The PDK used here is IHP SG13G2 with a modified .lib file: the timing, capacitance and power values were changed, while the .lef, .gds and wire RC files are unchanged. All results below are for the modified .lib, and differ from what the original PDK gives.

--- config.mk ---
export PLATFORM = ihp-sg13g2
export DESIGN_NAME = ladner_sub_pipe_8bit_flat
export DESIGN_NICKNAME = d
export VERILOG_FILES = /design/src/rtl/ladner_sub_pipe_8bit_if.sv /design/src/rtl/ladner_sub_pipe_8bit.sv /design/src/flat_wrapper.sv
export SDC_FILE = /design/constraint.sdc
export NUM_CORES = 1
export LEC_CHECK = 0
export ABC_CLOCK_PERIOD_IN_PS = 1000
export BUFFER_PORTS_ARGS = -buffer_cell sg13g2_buf_4
export CORE_MARGIN = 20
export CORE_UTILIZATION = 45
export DETAILED_ROUTE_END_ITERATION = 8
export LIB_FILES = /design/modified/sg13g2_stdcell_typ_1p20V_25C.lib
export PLACE_DENSITY = 0.77
export SLEW_MARGIN = 20
export SYNTH_ARGS = -nofsm -noshare
export SYNTH_HDL_FRONTEND = slang
export SYNTH_SLANG_ARGS = --single-unit
--- constraint.sdc ---
create_clock -name clk -period 1 [get_ports clk]
set_clock_uncertainty 0.2 [all_clocks]
set_input_delay 0.2 -clock clk [delete_from_list [all_inputs] [get_ports clk]]
set_output_delay 0.2 -clock clk [all_outputs]
set_load 0.01 [all_outputs]
--- src/rtl/ladner_sub_pipe_8bit_if.sv ---
// Operand/result handshake bundle for the pipelined Ladner-Fischer subtractor.
// master drives operands and result-ready; slave is the subtractor itself.
`timescale 1ns/1ps
interface ladner_sub_pipe_8bit_if;
    logic       in_valid;
    logic       in_ready;
    logic [7:0] a;
    logic [7:0] b;
    logic       out_valid;
    logic       out_ready;
    logic [7:0] diff;
    logic       borrow;
    logic       ovf;

    modport master (
        output in_valid, a, b, out_ready,
        input  in_ready, out_valid, diff, borrow, ovf
    );

    modport slave (
        input  in_valid, a, b, out_ready,
        output in_ready, out_valid, diff, borrow, ovf
    );
endinterface

--- src/rtl/ladner_sub_pipe_8bit.sv ---
// Three-stage 8-bit subtractor (a + ~b + 1) on a Ladner-Fischer prefix network.
// A single enable advances every stage at once, so a stalled output freezes the pipe.
`timescale 1ns/1ps
module ladner_sub_pipe_8bit (
    input logic                   clk,
    input logic                   rst_n,
    ladner_sub_pipe_8bit_if.slave bus
);

    logic       en;
    logic       v1, v2, v3;
    logic [7:0] bb;
    logic [7:0] g1, p1;
    logic [7:0] grp_g2, grp_p2, p2;
    logic [8:0] carry;
    logic [7:0] diff_q;
    logic       borrow_q, ovf_q;

    // Prefix nodes hold {G, P}; sXY means the span bits X down to Y.
    logic [1:0] s0, s1, s2, s3, s4, s5, s6, s7;
    logic [1:0] s10, s32, s54, s76;
    logic [1:0] s20, s30, s64, s74;
    logic [1:0] s40, s50, s60, s70;

    function automatic logic [1:0] lf_op(input logic [1:0] hi, input logic [1:0] lo);
        return {hi[1] | (hi[0] & lo[1]), hi[0] & lo[0]};
    endfunction

    assign en           = ~v3 | bus.out_ready;
    assign bus.in_ready = en;
    assign bb           = ~bus.b;

    always_ff @(posedge clk or negedge rst_n) begin
        if (!rst_n) begin
            v1 <= 1'b0;
            g1 <= '0;
            p1 <= '0;
        end else if (en) begin
            v1 <= bus.in_valid;
            g1 <= bus.a & bb;
            p1 <= bus.a ^ bb;
        end
    end

    assign s0 = {g1[0], p1[0]};
    assign s1 = {g1[1], p1[1]};
    assign s2 = {g1[2], p1[2]};
    assign s3 = {g1[3], p1[3]};
    assign s4 = {g1[4], p1[4]};
    assign s5 = {g1[5], p1[5]};
    assign s6 = {g1[6], p1[6]};
    assign s7 = {g1[7], p1[7]};

    assign s10 = lf_op(s1, s0);
    assign s32 = lf_op(s3, s2);
    assign s54 = lf_op(s5, s4);
    assign s76 = lf_op(s7, s6);

    assign s20 = lf_op(s2,  s10);
    assign s30 = lf_op(s32, s10);
    assign s64 = lf_op(s6,  s54);
    assign s74 = lf_op(s76, s54);

    assign s40 = lf_op(s4,  s30);
    assign s50 = lf_op(s54, s30);
    assign s60 = lf_op(s64, s30);
    assign s70 = lf_op(s74, s30);

    always_ff @(posedge clk or negedge rst_n) begin
        if (!rst_n) begin
            v2     <= 1'b0;
            grp_g2 <= '0;
            grp_p2 <= '0;
            p2     <= '0;
        end else if (en) begin
            v2     <= v1;
            grp_g2 <= {s70[1], s60[1], s50[1], s40[1], s30[1], s20[1], s10[1], s0[1]};
            grp_p2 <= {s70[0], s60[0], s50[0], s40[0], s30[0], s20[0], s10[0], s0[0]};
            p2     <= p1;
        end
    end

    // Carry-in is 1 (the +1 of two's-complement negation), so c[i] = G | P.
    assign carry = {grp_g2 | grp_p2, 1'b1};

    // Bubbles load zeros so the result bus reads 0 whenever out_valid is low.
    always_ff @(posedge clk or negedge rst_n) begin
        if (!rst_n) begin
            v3       <= 1'b0;
            diff_q   <= '0;
            borrow_q <= 1'b0;
            ovf_q    <= 1'b0;
        end else if (en) begin
            v3 <= v2;
            if (v2) begin
                diff_q   <= p2 ^ carry[7:0];
                borrow_q <= ~carry[8];
                ovf_q    <= carry[8] ^ carry[7];
            end else begin
                diff_q   <= '0;
                borrow_q <= 1'b0;
                ovf_q    <= 1'b0;
            end
        end
    end

    assign bus.out_valid = v3;
    assign bus.diff      = diff_q;
    assign bus.borrow    = borrow_q;
    assign bus.ovf       = ovf_q;

endmodule
--- src/flat_wrapper.sv ---
// flat-port wrapper written by rule: the top's interface ports become plain ports
module ladner_sub_pipe_8bit_flat 
  (clk, rst_n, bus_in_valid, bus_a, bus_b, bus_out_ready, bus_in_ready, bus_out_valid, bus_diff, bus_borrow, bus_ovf);
  ladner_sub_pipe_8bit_if bus_i ();
  input logic clk;
  input logic rst_n;
  input wire logic [$bits(bus_i.in_valid)-1:0] bus_in_valid;
  input wire logic [$bits(bus_i.a)-1:0] bus_a;
  input wire logic [$bits(bus_i.b)-1:0] bus_b;
  input wire logic [$bits(bus_i.out_ready)-1:0] bus_out_ready;
  output wire logic [$bits(bus_i.in_ready)-1:0] bus_in_ready;
  output wire logic [$bits(bus_i.out_valid)-1:0] bus_out_valid;
  output wire logic [$bits(bus_i.diff)-1:0] bus_diff;
  output wire logic [$bits(bus_i.borrow)-1:0] bus_borrow;
  output wire logic [$bits(bus_i.ovf)-1:0] bus_ovf;
  assign bus_i.in_valid = bus_in_valid;
  assign bus_i.a = bus_a;
  assign bus_i.b = bus_b;
  assign bus_i.out_ready = bus_out_ready;
  assign bus_in_ready = bus_i.in_ready;
  assign bus_out_valid = bus_i.out_valid;
  assign bus_diff = bus_i.diff;
  assign bus_borrow = bus_i.borrow;
  assign bus_ovf = bus_i.ovf;
  ladner_sub_pipe_8bit u_core (.clk(clk), .rst_n(rst_n), .bus(bus_i));
endmodule
--- ihp-sg13g2_excerpts/config.mk ---
# Some lines of ihp-sg13g2/config.mk
# A value set with ?= is a default, which the design's own settings replace.
export DONT_USE_CELLS += \
sg13g2_lgcp_1 \
sg13g2_sighold \
sg13g2_slgcp_1 \
sg13g2_dfrbp_2
export CORE_MARGIN ?= 17.5
export PLACE_DENSITY ?= 0.65
export MIN_ROUTING_LAYER    ?= Metal2
export MAX_ROUTING_LAYER    ?= Metal5
--- ihp-sg13g2_excerpts/tech.lef ---
# Some lines of ihp-sg13g2/lef/sg13g2_tech.lef
LAYER Metal1
  TYPE ROUTING ;
  DIRECTION HORIZONTAL ;
  PITCH 0.42 ;
  WIDTH 0.16 ;
END Metal1
LAYER Metal2
  TYPE ROUTING ;
  DIRECTION VERTICAL ;
  PITCH 0.48 ;
  WIDTH 0.20 ;
END Metal2
LAYER Metal3
  TYPE ROUTING ;
  DIRECTION HORIZONTAL ;
  PITCH 0.42 ;
  WIDTH 0.20 ;
END Metal3
LAYER Metal4
  TYPE ROUTING ;
  DIRECTION VERTICAL ;
  PITCH 0.48 ;
  WIDTH 0.20 ;
END Metal4
LAYER Metal5
  TYPE ROUTING ;
  DIRECTION HORIZONTAL ;
  PITCH 0.42 ;
  WIDTH 0.20 ;
END Metal5
# Some lines of ihp-sg13g2/lef/sg13g2_stdcell.lef
SITE CoreSite
  CLASS CORE ;
  SIZE 0.48 BY 3.78 ;
END CoreSite
--- ihp-sg13g2_excerpts/setRC.tcl ---
# Some lines of ihp-sg13g2/setRC.tcl
# kohm/um and pF/um, for estimates until the routed wires are extracted.
set_layer_rc -layer Metal2 -resistance 2.53519E-03 -capacitance 1.69121E-04
set_layer_rc -layer Metal3 -resistance 1.54329E-03 -capacitance 1.82832E-04
set_layer_rc -layer Metal4 -resistance 6.31424E-04 -capacitance 1.66454E-04
set_layer_rc -layer Metal5 -resistance 6.84051E-04 -capacitance 8.57431E-05
set_wire_rc -signal -resistance 2.07259E-03 -capacitance 1.73072E-04
set_wire_rc -clock -resistance 2.48603E-03 -capacitance 1.44812E-04
--- ihp-sg13g2_excerpts/modified/cells.lib ---
/* modified .lib (not the original values) */
/* An excerpt, not the whole library; the values are the modified ones that the flow read. It holds,
   for a selection of cell families, the type with the most instances after synthesis (run 1). Some
   cells of the worst setup path after synthesis (run 1) are included. Delay tables are given for
   some arcs of that path, cut to the rows and columns near its slews and loads. Further tables are
   examples, with their first few index points only. Everything else is left out. */
/* /design/modified/sg13g2_stdcell_typ_1p20V_25C.lib (modified) */
library (sg13g2_stdcell_typ_1p20V_25C) {
  delay_model : table_lookup;
  capacitive_load_unit (1,pf);
  leakage_power_unit : "1pW";
  time_unit : "1ns";
  voltage_unit : "1V";
  nom_voltage : 1.2;
  power_lut_template (POWER_7x7ds1) {
    variable_1 : input_transition_time;
    variable_2 : total_output_net_capacitance;
  }
  lu_table_template (TIMING_DELAY_7x7ds1) {
    variable_1 : input_net_transition;
    variable_2 : total_output_net_capacitance;
  }
  power_lut_template (passive_POWER_7x1ds1) {
    variable_1 : input_transition_time;
  }
  cell (sg13g2_a21oi_1) {
    area : 9.072;
    cell_leakage_power : 80.1339;
    pin (Y) {
      direction : "output";
      function : "!((A1*A2)+B1)";
      timing () {
        related_pin : "A1";
        timing_sense : negative_unate;
        timing_type : combinational;
        cell_rise (TIMING_DELAY_7x7ds1) {
          index_1 ("0.0186, 0.0966");
          index_2 ("0.001, 0.0234, 0.039");
          values ( \
            "0.0318989, 0.121518, 0.18274", \
            "0.0494005, 0.14359, 0.205101" \
          );
        }
      }
    }
    pin (A1) {
      direction : "input";
      capacitance : 0.00370712;
    }
    pin (A2) {
      direction : "input";
      capacitance : 0.00375087;
    }
    pin (B1) {
      direction : "input";
      capacitance : 0.0035403;
    }
  }
  cell (sg13g2_and2_1) {
    area : 9.072;
    cell_leakage_power : 107.336;
    pin (X) {
      direction : "output";
      function : "(A*B)";
    }
    pin (A) {
      direction : "input";
      capacitance : 0.00300022;
    }
    pin (B) {
      direction : "input";
      capacitance : 0.00299262;
    }
  }
  cell (sg13g2_and4_1) {
    area : 14.5152;
    pin (X) {
      direction : "output";
      function : "(A*B*C*D)";
      timing () {
        related_pin : "D";
        timing_sense : positive_unate;
        timing_type : combinational;
        cell_rise (TIMING_DELAY_7x7ds1) {
          index_1 ("0.0186, 0.0966");
          index_2 ("0.001, 0.0234, 0.039");
          values ( \
            "0.146652, 0.233641, 0.281444", \
            "0.176, 0.26339, 0.31106" \
          );
        }
      }
    }
    pin (A) {
      direction : "input";
      capacitance : 0.00279633;
    }
    pin (B) {
      direction : "input";
      capacitance : 0.00294503;
    }
    pin (C) {
      direction : "input";
      capacitance : 0.0029396;
    }
    pin (D) {
      direction : "input";
      capacitance : 0.002949;
    }
  }
  cell (sg13g2_buf_1) {
    area : 7.2576;
    cell_leakage_power : 86.0473;
    pin (X) {
      direction : "output";
      function : "A";
      timing () {
        related_pin : "A";
        timing_sense : positive_unate;
        timing_type : combinational;
        cell_rise (TIMING_DELAY_7x7ds1) {
          index_1 ("0.0186, 0.0966");
          index_2 ("0.001, 0.0234, 0.039");
          values ( \
            "0.0328026, 0.0761079, 0.104868", \
            "0.054763, 0.0984905, 0.127298" \
          );
        }
      }
    }
    pin (A) {
      direction : "input";
      capacitance : 0.00264817;
    }
  }
  cell (sg13g2_dfrbpq_1) {
    area : 48.9888;
    cell_leakage_power : 469.675;
    pin (Q) {
      direction : "output";
      function : "IQ";
      timing () {
        related_pin : "CLK";
        timing_sense : non_unate;
        timing_type : rising_edge;
        cell_rise (TIMING_DELAY_7x7ds1) {
          index_1 ("0.0186, 0.0966, 0.174");
          index_2 ("0.001, 0.0234, 0.039");
          values ( \
            "0.131302, 0.186107, 0.222492", \
            "0.162862, 0.21815, 0.254633", \
            "0.184424, 0.23961, 0.276084" \
          );
        }
      }
    }
    pin (CLK) {
      direction : "input";
      capacitance : 0.00310204;
      internal_power () {
        rise_power (passive_POWER_7x1ds1) {
          index_1 ("0.0186, 0.0966, 0.174");
          values ( \
            "0.0055234, 0.00533025, 0.00534345" \
          );
        }
      }
    }
    pin (D) {
      direction : "input";
      capacitance : 0.00158997;
    }
    pin (RESET_B) {
      direction : "input";
      capacitance : 0.00569706;
    }
    ff (IQ,IQN) {
      clear : "RESET_B'";
      clocked_on : "CLK";
      next_state : "D";
    }
  }
  cell (sg13g2_inv_1) {
    area : 5.4432;
    cell_leakage_power : 51.6626;
    pin (Y) {
      direction : "output";
      function : "!(A)";
      timing () {
        related_pin : "A";
        timing_sense : negative_unate;
        timing_type : combinational;
        cell_rise (TIMING_DELAY_7x7ds1) {
          index_1 ("0.0186, 0.0966");
          index_2 ("0.001, 0.0234, 0.039");
          values ( \
            "0.01748, 0.0721624, 0.108916", \
            "0.0338584, 0.108272, 0.146491" \
          );
        }
      }
    }
    pin (A) {
      direction : "input";
      capacitance : 0.00260938;
    }
  }
  cell (sg13g2_mux2_1) {
    area : 18.144;
    cell_leakage_power : 142.877;
    pin (X) {
      direction : "output";
      function : "(!S*A0)+(S*A1)";
      timing () {
        related_pin : "A0";
        timing_sense : positive_unate;
        timing_type : combinational;
        cell_rise (TIMING_DELAY_7x7ds1) {
          index_1 ("0.0186, 0.0966, 0.174");
          index_2 ("0.001, 0.0234, 0.039");
          values ( \
            "0.0738744, 0.139909, 0.181417", \
            "0.107082, 0.173428, 0.215026", \
            "0.12968, 0.196861, 0.238592" \
          );
        }
      }
    }
    pin (A0) {
      direction : "input";
      capacitance : 0.00261372;
    }
    pin (A1) {
      direction : "input";
      capacitance : 0.00271153;
    }
    pin (S) {
      direction : "input";
      capacitance : 0.00474729;
    }
  }
  cell (sg13g2_nand2_1) {
    area : 7.2576;
    cell_leakage_power : 75.5584;
    pin (Y) {
      direction : "output";
      function : "!(A*B)";
    }
    pin (A) {
      direction : "input";
      capacitance : 0.00378057;
    }
    pin (B) {
      direction : "input";
      capacitance : 0.00390134;
    }
  }
  cell (sg13g2_nand3_1) {
    area : 9.072;
    pin (Y) {
      direction : "output";
      function : "!(A*B*C)";
      timing () {
        related_pin : "C";
        timing_sense : negative_unate;
        timing_type : combinational;
        cell_fall (TIMING_DELAY_7x7ds1) {
          index_1 ("0.0186, 0.0966");
          index_2 ("0.001, 0.0234");
          values ( \
            "0.0605802, 0.204064", \
            "0.0878665, 0.237189" \
          );
        }
      }
    }
    pin (A) {
      direction : "input";
      capacitance : 0.0037725;
    }
    pin (B) {
      direction : "input";
      capacitance : 0.00394243;
    }
    pin (C) {
      direction : "input";
      capacitance : 0.00390271;
    }
  }
  cell (sg13g2_nor2_1) {
    area : 7.2576;
    cell_leakage_power : 53.071;
    pin (Y) {
      direction : "output";
      function : "!(A+B)";
      timing () {
        related_pin : "A";
        timing_sense : negative_unate;
        timing_type : combinational;
        cell_rise (TIMING_DELAY_7x7ds1) {
          index_1 ("0.0186, 0.0966");
          index_2 ("0.001, 0.0234");
          values ( \
            "0.0419479, 0.172917", \
            "0.0656106, 0.20404" \
          );
        }
      }
    }
    pin (A) {
      direction : "input";
      capacitance : 0.00383126;
    }
    pin (B) {
      direction : "input";
      capacitance : 0.00367802;
    }
  }
  cell (sg13g2_o21ai_1) {
    area : 9.072;
    cell_leakage_power : 84.8488;
    pin (Y) {
      direction : "output";
      function : "!((A1+A2)*B1)";
      timing () {
        related_pin : "A1";
        timing_sense : negative_unate;
        timing_type : combinational;
        cell_rise (TIMING_DELAY_7x7ds1) {
          index_1 ("0.0186, 0.0966, 0.174, 0.3294");
          index_2 ("0.001, 0.0234");
          values ( \
            "0.0741941, 0.248226", \
            "0.105837, 0.284196", \
            "0.126411, 0.314979", \
            "0.1556, 0.371318" \
          );
        }
      }
      internal_power () {
        related_pin : "B1";
        rise_power (POWER_7x7ds1) {
          index_1 ("0.0186, 0.0966");
          index_2 ("0.001, 0.0234, 0.039");
          values ( \
            "0.00113925, 0.00148473, 0.0014796", \
            "0.00103608, 0.00132595, 0.00135217" \
          );
        }
      }
    }
    pin (A1) {
      direction : "input";
      capacitance : 0.00374242;
    }
    pin (A2) {
      direction : "input";
      capacitance : 0.00370807;
    }
    pin (B1) {
      direction : "input";
      capacitance : 0.00356269;
    }
  }
  cell (sg13g2_xor2_1) {
    area : 14.5152;
    cell_leakage_power : 140.461;
    pin (X) {
      direction : "output";
      function : "(A^B)";
      timing () {
        related_pin : "A";
        timing_sense : non_unate;
        timing_type : combinational;
        cell_rise (TIMING_DELAY_7x7ds1) {
          index_1 ("0.0186, 0.0966");
          index_2 ("0.001, 0.0234");
          values ( \
            "0.0375848, 0.122027", \
            "0.0558973, 0.143211" \
          );
        }
      }
      internal_power () {
        related_pin : "B";
        rise_power (POWER_7x7ds1) {
          index_1 ("0.0186, 0.0966, 0.174");
          index_2 ("0.001, 0.0234");
          values ( \
            "0.00385921, 0.00363181", \
            "0.00348074, 0.00345059", \
            "0.00339621, 0.00340771" \
          );
        }
      }
    }
    pin (A) {
      direction : "input";
      capacitance : 0.00764121;
    }
    pin (B) {
      direction : "input";
      capacitance : 0.00683036;
    }
  }
}
(results with the modified .lib)
======== Cells and area after synthesis (run 1), for the excerpt's cell types ========
cells by type
  cell type         count  total area (um^2)
  dfrbpq_1          52     2547.4
  o21ai_1           27     244.9
  nand2_1           22     159.7
  nor2_1            18     130.6
  xor2_1            14     203.2
  a21oi_1           14     127.0
  mux2_1            11     199.6
  inv_1             7      38.1
  buf_1             5      36.3
  nand3_1           4      36.3
  and2_1            2      18.1
  and4_1            1      14.5
  other types (13)  34     373.7
  all cells         211    4129.5

======== Slew, load and delay along the worst setup path after synthesis (run 1) ========
No wires, ideal clock.
launch
  path kind ............................... register to register
  clock arrival at the launching flip-flop .. 0.0000 ns
arcs
  cell type  timing arc  transitions   slew at the input (ns)  load (pF)  cell delay (ns)  arrival at the output (ns)
  dfrbpq_1   CLK -> Q    rise -> rise  0.0000                  0.0132     0.1536           0.1536
  and4_1     D -> X      rise -> rise  0.0538                  0.0109     0.1983           0.3518
  nand3_1    C -> Y      rise -> fall  0.0726                  0.0107     0.1435           0.4954
  o21ai_1    A1 -> Y     fall -> rise  0.1254                  0.0016     0.1182           0.6136
at the end point
  arrival time ............................ 0.6136 ns
  data required time ...................... 0.6890 ns
  setup slack ............................. 0.0754 ns

(results with the modified .lib)
==> metrics.md, run 1 <==
| Metric | Value |
|---|---|
| First-pass GRT wire length | `10100 microns` |
| DP Area | `4840 sq um` |
| CTS Buffer Depth | `2` |
| Routed Antenna Nets | `0` |
| Compound-gate portion of the synthesized area | `0.114` |
| Worst EP arrival | `0.85 ns` |
| All-Layer GR Usage | `0.0496` |
| TritonCTS Sinks | `52` |
| Setup Viol. Count Final | `0` |
| Switch Pwr | `1390 uW` |
| Clk Tree Root Cell | `buf_4` |
| Port bufs | `31` |
| Via count | `1626` |
| Yosys warns | `1` |
| Tap cells | `0` |
| Initial antenna violation count | `0` |
| Final WL | `6550 microns` |
| Routed wire length per instance | `22.2 microns` |
| Cell count after synthesis | `211` |
| H-tree depth | `3` |
| DRC | `0` |
| Final Cell Area | `5230 sq um` |
| Fill cells | `442` |
| Largest family of logic cells by synthesized area | `simple AND/OR/NAND/NOR gates` |
| TritonCTS clock tree | `built` |
| Area share of xor/xnor cells in the synthesized design | `0.0527` |
| IO Count | `32` |
| Min Tclk post-route | `0.996 ns` |
| Ratio of cells with drive above 1 in the final layout | `0.227` |
| Max Cap Viol | `0` |
| GPL Wtd Cong | `0.507` |
| Top_reg_cell synth | `dfrbpq_1` |
| Post-synthesis mux area share | `0.0580` |
| Area Growth Syn to Fin | `26.8%` |
| Unique masters post-synth | `25` |
| Outcome | `finished clean` |
| Worst-Margin Slew | `0.163 ns` |
| Vias per cell | `5.51` |
| Sequential share of power | `0.495` |
| Fmax | `1000 MHz` |
| Largest net degree at the start of global routing | `9` |
| DR pass1 iterations | `4` |
| CTS Buf Count | `9` |
| Max-fanout violation count | `0` |
| Peak supply drop | `6700 uV` |
| P per Cell Area | `801 nW/um^2` |
| Int Pwr | `2810 uW` |
| Lkg Pwr | `0.181 uW` |
| Syn Area/Cell | `19.6 sq um` |
| Die area | `18400 sq um` |
| Slew Limit Fails | `0` |
| Non-Filler Instances | `295` |
| RSZ-0062 raised after global routing | `yes` |
| Rel. slew slack | `0.935` |
| Worst EP required | `0.85 ns` |
| Worst skew pair latency | `0.15 ns` |
| Area of the multi-input gates | `1470 sq um` |
| Clock power frac | `0.202` |
| Final Hold Viols | `0` |
| FF+latch count, synth | `52` |
| Initial Util | `0.477` |
| WL Metal4 | `64 microns` |
| Die width | `136 microns` |
| Metal3 WL | `2830 microns` |
| Die height | `136 microns` |
| Core area | `8670 sq um` |
| Sequential Area | `2550 sq um` |
| Syn nets | `231` |
| Clock transition at path regs | `0.03 ns` |
| Placed insts | `269` |
| Diode count | `0` |
| Number of DRC markers in iteration 0 | `51` |
| WL Metal2 | `3660 microns` |
| Vias in the first global route | `1629` |
| Total congestion overflow | `0` |
| Row cnt | `24` |
| Critical path fanouts, max | `2` |
| Seq/Total Area, Yosys | `0.617` |
| Hold Path Class | `in2reg` |
| Sw frac | `0.331` |
| Comb power frac | `0.303` |
| Part of the cycle the worst path needs | `0.996` |
| Mapped Area | `4130 sq um` |
| Hpwl dp | `4980 microns` |
| Setup Crit Path Kind | `in2reg` |
| Worst setup SP type | `input port` |
| Simple-gate share of the synthesized area | `0.128` |
| CP Capture Type | `flop` |
| Nets | `313` |
-- registers in the layout, indices dropped and copies added (netlist names), 7 cells and up --
register	cells
u_core.bus.diff	8
u_core.g1	8
u_core.grp_g2	8
u_core.grp_p2	7
u_core.p1	8
u_core.p2	8
-- routing by layer --
layer	up-vias	share of wire	track usage
Metal1	915	-	-
Metal2	695	0.56	0.121
Metal3	16	0.43	0.0819
Metal4	0	0.0098	0
Metal5	-	0	0
-- power by group through the flow --
stage	clock network, uW	registers [uW]	logic (uW)
6_report	848	2070	1270
5_1_grt	945	2130	1410
2_1_floorplan	0	2050	627
4_1_cts	878	2080	1230
3_5_place_dp	0	2100	1180
3_3_place_gp	0	2090	1160
-- layout by cell type, fill, tap and decap left out, drive strengths merged --
| cell | count |
|---|---|
| xnor2 | 1 |
| and4 | 1 |
| a21oi | 14 |
| mux2 | 13 |
| buf | 86 |
| and2 | 2 |
| nand3 | 4 |
| a221oi | 1 |
| nor3 | 2 |
| xor2 | 14 |
| o21ai | 27 |
| a21o | 4 |
| dlygate4sd3 | 7 |
| nand2 | 23 |
| nand3b | 1 |
| inv | 8 |
| a22oi | 3 |
| dfrbpq | 52 |
| nand2b | 12 |
| nor2 | 18 |
| nor2b | 2 |
-- cell families after synthesis --
kind of cell / after synthesis
simple gates: 65
compound gates: 49
flops: 52
mux: 13
xor+xnor: 15
buf+inv: 17
-- cell usage after synthesis (2+ instances only) --
cell type | count | share of area
buf_1 | 5 | 0.0088
mux2_2 | 2 | 0.0097
nor2_1 | 18 | 0.032
nand2_1 | 22 | 0.039
buf_2 | 3 | 0.0066
nor2b_1 | 2 | 0.0044
nand2b_1 | 12 | 0.026
a21oi_1 | 14 | 0.031
nor3_1 | 2 | 0.0044
dfrbpq_1 | 52 | 0.62
a21o_1 | 4 | 0.012
o21ai_1 | 27 | 0.059
and2_1 | 2 | 0.0044
xor2_1 | 14 | 0.049
a22oi_1 | 3 | 0.0079
inv_1 | 7 | 0.0092
mux2_1 | 11 | 0.048
nand3_1 | 4 | 0.0088
-- through the flow --
| stage | total power, uW | utilization | setup TNS [ns] | worst slack, ns | hold WS [ns] |
|---|---|---|---|---|---|
| 2_1_floorplan | 2680 | - | 0 | 0.0754 | 0.0198 |
| 3_3_place_gp | 3240 | 0.559 | 0 | 0.0101 | 0.0285 |
| 3_5_place_dp | 3280 | 0.559 | -0.0411 | -0.0192 | 0.0336 |
| 4_1_cts | 4190 | 0.590 | -0.00191 | -0.00191 | 0.00105 |
| 5_1_grt | 4480 | 0.604 | -0.183 | -0.0347 | 0.00180 |
| 6_report | 4190 | 0.604 | 0 | 0.00444 | 0.00816 |
-- layout make-up --
class | count | share of cell area
multi-input combinational | 142 | 0.280
inverter | 8 | 0.0107
clock buffer | 13 | 0.0319
sequential | 52 | 0.487
timing repair buffer | 80 | 0.191
-- worst max-delay path: stages --
cell	delay, ns
dlygate4sd3_1	0.24
buf_4	0.05
xor2_1	0.06
dlygate4sd3_1	0.26
a21oi_1	0.04
-- final timing paths --
path                                            from               end  cells after the start  slack, ns
min in group asynchronous                      rst_n  u_core.grp_g2[6]                      1       0.02
worst min register to register      u_core.grp_g2[3]  u_core.grp_g2[3]                      2       0.04
worst min-delay path                        bus_b[6]      u_core.p1[6]                      3      0.008
worst max register to register  u_core.bus.out_valid      u_core.g1[7]                      7       0.02
max in group asynchronous                      rst_n  u_core.grp_g2[2]                      3       0.38
worst max-delay path                        bus_a[5]      u_core.p1[5]                      5      0.004
-- timing repair --
| item | in CTS | in global routing |
|---|---|---|
| resized for setup | 4 | 10 |
| hold buffers | 4 | 3 |
| cloned | 0 | 0 |
| endpoints found under the hold margin | 4 | 3 |
| setup buffers | 2 | 4 |
| endpoints found under the setup margin | 1 | 24 |
(Power assumes the default switching activity.)
==> inputs of run 2 (changes only) <==
--- a/config.mk
+++ b/config.mk
@@ -10,6 +10,7 @@
 export CORE_MARGIN = 20
 export CORE_UTILIZATION = 45
 export DETAILED_ROUTE_END_ITERATION = 8
+export HOLD_SLACK_MARGIN = 0.03
 export LIB_FILES = /design/modified/sg13g2_stdcell_typ_1p20V_25C.lib
 export PLACE_DENSITY = 0.77
 export SLEW_MARGIN = 20
(results with the modified .lib)
==> run 2 against run 1 <==
Compared with the run above:
- sequential share of layout area is 1.9 points lower
- cell area is 4.1% higher
- first-iteration DRC count is 59% higher
- worst setup slack worse by 0.0021 ns
- critical path depth stayed put
- non-clock buffer count is 13 higher
- critical path type unchanged
- highest routed layer unchanged
==> metrics.md, run 2 (synthesized netlist as in run 1, its figures left out) <==
| Metric | Value |
|---|---|
| Outcome | `finished clean` |
| Max Cap Viol | `0` |
| RSZ-0062 raised after global routing | `yes` |
| P per Cell Area | `778 nW/um^2` |
| Port bufs | `31` |
| Die width | `136 microns` |
| TritonCTS Sinks | `52` |
| Peak supply drop | `6690 uV` |
| Die height | `136 microns` |
| Sequential Area | `2550 sq um` |
| Fmax | `1000 MHz` |
| DP Area | `4840 sq um` |
| Fin util | `0.629` |
| Via count | `1686` |
| Tap cells | `0` |
| Routed Antenna Nets | `0` |
| Total power | `4240 uW` |
| Vias per cell | `5.47` |
| GPL Wtd Cong | `0.507` |
| FF-to-FF End | `u_core.g1[7]` |
| Initial Util | `0.477` |
| Largest net degree at the start of global routing | `9` |
| Commonest non-fill, non-tap cell in the layout | `dfrbpq_1` |
| Rel. slew slack | `0.934` |
| CP startpoint | `bus_a[6]` |
| DR pass1 iterations | `4` |
| Most frequent cells in the layout | `dfrbpq_1, buf_4, o21ai_1` |
| Critical path fanouts, max | `2` |
| Setup Viol. Count Final | `0` |
| Vias in the first global route | `1680` |
| Non-Filler Instances | `308` |
| DRC | `0` |
| IO Count | `32` |
| Worst r2r path cells | `7` |
| Final Cell Area | `5450 sq um` |
| Worst EP required | `0.85 ns` |
| Worst setup SP type | `input port` |
| Final WL | `6720 microns` |
| Slew Limit Fails | `0` |
| Final Hold Viols | `0` |
| Die area | `18400 sq um` |
| WL Metal4 | `72 microns` |
| Lkg Pwr | `0.176 uW` |
| Worst skew pair latency | `0.15 ns` |
| CTS Buf Count | `9` |
| Total congestion overflow | `0` |
| Worst r2r src | `u_core.bus.out_valid` |
| Row cnt | `24` |
| CP Capture Type | `flop` |
| Ratio of cells with drive above 1 in the final layout | `0.218` |
| Max-fanout violation count | `0` |
| Nets | `326` |
| Worst slack, placed | `-0.0192 ns` |
| H-tree depth | `3` |
| Part of the cycle the worst path needs | `0.998` |
| CTS Buffer Depth | `2` |
| Metal3 WL | `2880 microns` |
| Fill cells | `425` |
| Routed wire length per instance | `21.8 microns` |
| Initial antenna violation count | `0` |
| Min Tclk post-route | `0.998 ns` |
| Number of DRC markers in iteration 0 | `81` |
| Setup Crit Path Kind | `in2reg` |
| Core area | `8670 sq um` |
| All-Layer GR Usage | `0.0508` |
| Setup ws final | `0.00237 ns` |
| WL Metal2 | `3770 microns` |
| Placed insts | `269` |
| Hpwl dp | `4980 microns` |
| First-pass GRT wire length | `10400 microns` |
| CP endpoint | `u_core.p1[6]` |
| Reg2reg setup slack | `0.02 ns` |
| Worst EP arrival | `0.85 ns` |
| Area Growth Syn to Fin | `31.9%` |
| Worst-Margin Slew | `0.165 ns` |
| Hold Path Class | `reg2reg` |
| Clock transition at path regs | `0.03 ns` |
| Diode count | `0` |
| Clk Tree Root Cell | `buf_4` |
| Area of the multi-input gates | `1470 sq um` |
| TritonCTS clock tree | `built` |
[run 2: worst min-delay path by stage]
| stage | start | end | slack, ns | depth (start not counted) |
|---|---|---|---|---|
| finish | u_core.grp_g2[3] | u_core.grp_g2[3] | 0.04 | 2 |
| global placement | u_core.grp_g2[3] | u_core.grp_g2[3] | 0.03 | 2 |
| global route | bus_b[5] | u_core.g1[5] | 0.04 | 3 |
| floorplan | u_core.grp_g2[3] | u_core.grp_g2[3] | 0.02 | 2 |
| detailed placement | u_core.grp_g2[3] | u_core.grp_g2[3] | 0.03 | 2 |
| CTS | bus_b[5] | u_core.g1[5] | 0.03 | 3 |
[run 2: metrics by stage]
stage          hold WS (ns)  setup TNS, ns
2_1_floorplan        0.0198              0
3_3_place_gp         0.0285              0
3_5_place_dp         0.0336        -0.0411
4_1_cts              0.0340       -0.00191
5_1_grt              0.0364         -0.181
6_report             0.0398              0
[run 2: cell type report]
type | instances | area share
inverters | 8 | 0.0103
clock buffers | 13 | 0.0306
multi-input cells | 142 | 0.269
repair buffers | 93 | 0.222
flip-flops and latches | 52 | 0.468
[run 2: power by group]
| part | internal [uW] | switching [uW] |
|---|---|---|
| clock network | 386 | 467 |
| logic | 649 | 662 |
| registers | 1800 | 272 |
| total | 2840 | 1400 |
[run 2: timing repair]
item	4_1_cts	5_1_grt
gates resized for setup	4	10
setup buffers	2	4
hold buffers	20	0
endpoints found under the hold margin	20	0
endpoints found under the setup margin	1	24
[run 2: critical path, stage by stage]
cell and delay, ns:
dlygate4sd3_1 0.24, buf_4 0.05, xor2_1 0.06, dlygate4sd3_1 0.25, a21oi_1 0.05
[run 2: metal layers]
metal   track usage  vias to the layer above  share of wire
Metal1            -                      944              -
Metal2        0.126                      723           0.56
Metal3       0.0819                       19           0.43
Metal4            0                        0          0.011
Metal5            0                        -              0
==> inputs of run 3 (changes only) <==
--- a/config.mk
+++ b/config.mk
@@ -9,10 +9,12 @@
 export BUFFER_PORTS_ARGS = -buffer_cell sg13g2_buf_4
 export CORE_MARGIN = 20
 export CORE_UTILIZATION = 45
+export CTS_CLUSTER_SIZE = 8
 export DETAILED_ROUTE_END_ITERATION = 8
 export HOLD_SLACK_MARGIN = 0.03
 export LIB_FILES = /design/modified/sg13g2_stdcell_typ_1p20V_25C.lib
 export PLACE_DENSITY = 0.77
+export RECOVER_POWER = 25
 export SLEW_MARGIN = 20
 export SYNTH_ARGS = -nofsm -noshare
 export SYNTH_HDL_FRONTEND = slang
(results with the modified .lib)
==> run 3 against run 2 <==
Compared with the run above:
- hold slack barely moved
- register-to-register slack about the same
- final cell count unchanged
- sequential share of layout area up 0.19 points
- combinational power decreased by 3%
- cell area fell by 0.40%
- via count down 0.18%
- global-route usage is the same
- core utilization down 0.25 points
- sequential cell count did not move
- count of clock-buffer cells in the layout did not move
- critical path type unchanged
- critical endpoint unchanged
==> metrics.md, run 3 (synthesized netlist as in run 1, its figures left out) <==
| Metric | Value |
|---|---|
| CTS Buf Count | `9` |
| H-tree depth | `3` |
| Cells along the critical path | `dlygate4sd3_1, buf_4, xor2_1, dlygate4sd3_1, a21oi_1` |
| Metal3 Usage GRT | `0.0819` |
| Initial Util | `0.477` |
| Core area | `8670 sq um` |
| Area Growth Syn to Fin | `31.4%` |
| Worst-Margin Slew | `0.175 ns` |
| Hold Path Class | `reg2reg` |
| Die width | `136 microns` |
| Max Cap Viol | `0` |
| Routed wire length per instance | `21.8 microns` |
| Via count | `1683` |
| Number of DRC markers in iteration 0 | `84` |
| IO Count | `32` |
| Hpwl dp | `4980 microns` |
| Fill cells | `427` |
| GPL Wtd Cong | `0.507` |
| Hold Slack | `0.0397 ns` |
| Part of the cycle the worst path needs | `0.998` |
| Row cnt | `24` |
| WL Metal2 | `3780 microns` |
| Critical path fanouts, max | `2` |
| WL Metal4 | `88 microns` |
| Delay-heaviest family, CP | `buffers and inverters` |
| Metal3 WL | `2850 microns` |
| Max-fanout violation count | `0` |
| RSZ-0062 raised after global routing | `yes` |
| Tap cells | `0` |
| Slew Limit Fails | `0` |
| Worst setup SP type | `input port` |
| Gr busiest metal | `Metal2` |
| CP bufs+invs | `3` |
| Vias per cell | `5.46` |
| Vias in the first global route | `1680` |
| Peak supply drop | `6300 uV` |
| DR pass1 iterations | `4` |
| Non-Filler Instances | `308` |
| Largest net degree at the start of global routing | `9` |
| Setup Viol. Count Final | `0` |
| Diode count | `0` |
| Most used cell, CP | `dlygate4sd3_1` |
| Port bufs | `31` |
| Worst EP arrival | `0.85 ns` |
| Final WL | `6720 microns` |
| CP max stage cell | `dlygate4sd3_1` |
| Setup Crit Path Kind | `in2reg` |
| Die height | `136 microns` |
| Total congestion overflow | `0` |
| Most frequent cells in the layout | `dfrbpq_1, buf_4, buf_1` |
| CP Capture Type | `flop` |
| Setup TNS | `0 ns` |
| Commonest non-fill, non-tap cell in the layout | `dfrbpq_1` |
| First-pass GRT wire length | `10400 microns` |
| Final Hold Viols | `0` |
| Metal4 Resource Use GR | `0` |
| Fmax | `1000 MHz` |
| Worst skew pair latency | `0.15 ns` |
| Routed Antenna Nets | `0` |
| TritonCTS Sinks | `52` |
| DRC | `0` |
| Outcome | `finished clean` |
| Ratio of cells with drive above 1 in the final layout | `0.185` |
| Clock transition at path regs | `0.03 ns` |
| Min Tclk post-route | `0.998 ns` |
| Grt Metal2 use | `0.126` |
| CTS Buffer Depth | `2` |
| Die area | `18400 sq um` |
| Worst EP required | `0.85 ns` |
| P per Cell Area | `771 nW/um^2` |
| TritonCTS clock tree | `built` |
| Lkg Pwr | `0.175 uW` |
| Initial antenna violation count | `0` |
| Slowest stage delay, CP | `0.25 ns` |
| Nets | `326` |
| Clk Tree Root Cell | `buf_4` |
| Placed insts | `269` |
| All-Layer GR Usage | `0.0508` |
| Rel. slew slack | `0.930` |
run 3: area by class of cell:
cell class | instances | area [sq um] | share of cell area
clock buffers | 13 | 167 | 0.0308
flip-flops and latches | 52 | 2550 | 0.470
multi-input cells | 142 | 1470 | 0.270
inverters | 8 | 56.2 | 0.0104
repair buffers | 93 | 1190 | 0.219
run 3: timing repair:
item                       4_1_cts  5_1_grt
gates resized for setup          4       10
setup buffers                    2        4
hold endpoints to repair        20        0
hold buffers                    20        0
setup endpoints to repair        1       24
run 3: worst register-to-register path, stage by stage (launching register included):
cell and delay (ns):
dfrbpq_1 0.15, nor2b_2 0.10, buf_2 0.07, buf_1 0.07, buf_4 0.08, buf_4 0.08, nand2_1 0.06, o21ai_1 0.05
run 3: per-stage QoR:
stage                util  setup WS [ns]  total power, uW  cell area (sq um)
finish              0.626        0.00152             4180               5430
global route        0.626        -0.0339             4470               5430
CTS                 0.620       -0.00191             4230               5370
detailed placement  0.559        -0.0192             3280               4840
global placement    0.559         0.0101             3240               4840
floorplan               -         0.0754             2680               4130
run 3: final timing paths:
check,startpoint,endpoint,slack [ns],depth (start not counted)
setup / recovery,bus_a[6],u_core.p1[6],0.002,5
hold / removal,u_core.grp_g2[3],u_core.grp_g2[3],0.04,2
setup reg to reg,u_core.bus.out_valid,u_core.g1[7],0.02,7
hold reg to reg,u_core.grp_g2[3],u_core.grp_g2[3],0.04,2
max in group asynchronous,rst_n,u_core.p1[0],0.04,4
min in group asynchronous,rst_n,u_core.grp_g2[6],0.36,2
run 3: layer usage:
| metal | vias to the layer above | share of wire |
|---|---|---|
| Metal1 | 943 | - |
| Metal2 | 719 | 0.56 |
| Metal3 | 21 | 0.42 |
| Metal4 | 0 | 0.013 |
| Metal5 | - | 0 |
run 3: power breakdown:
part	internal, uW	switching, uW
clock	386	462
sequential	1800	259
combinational	612	661
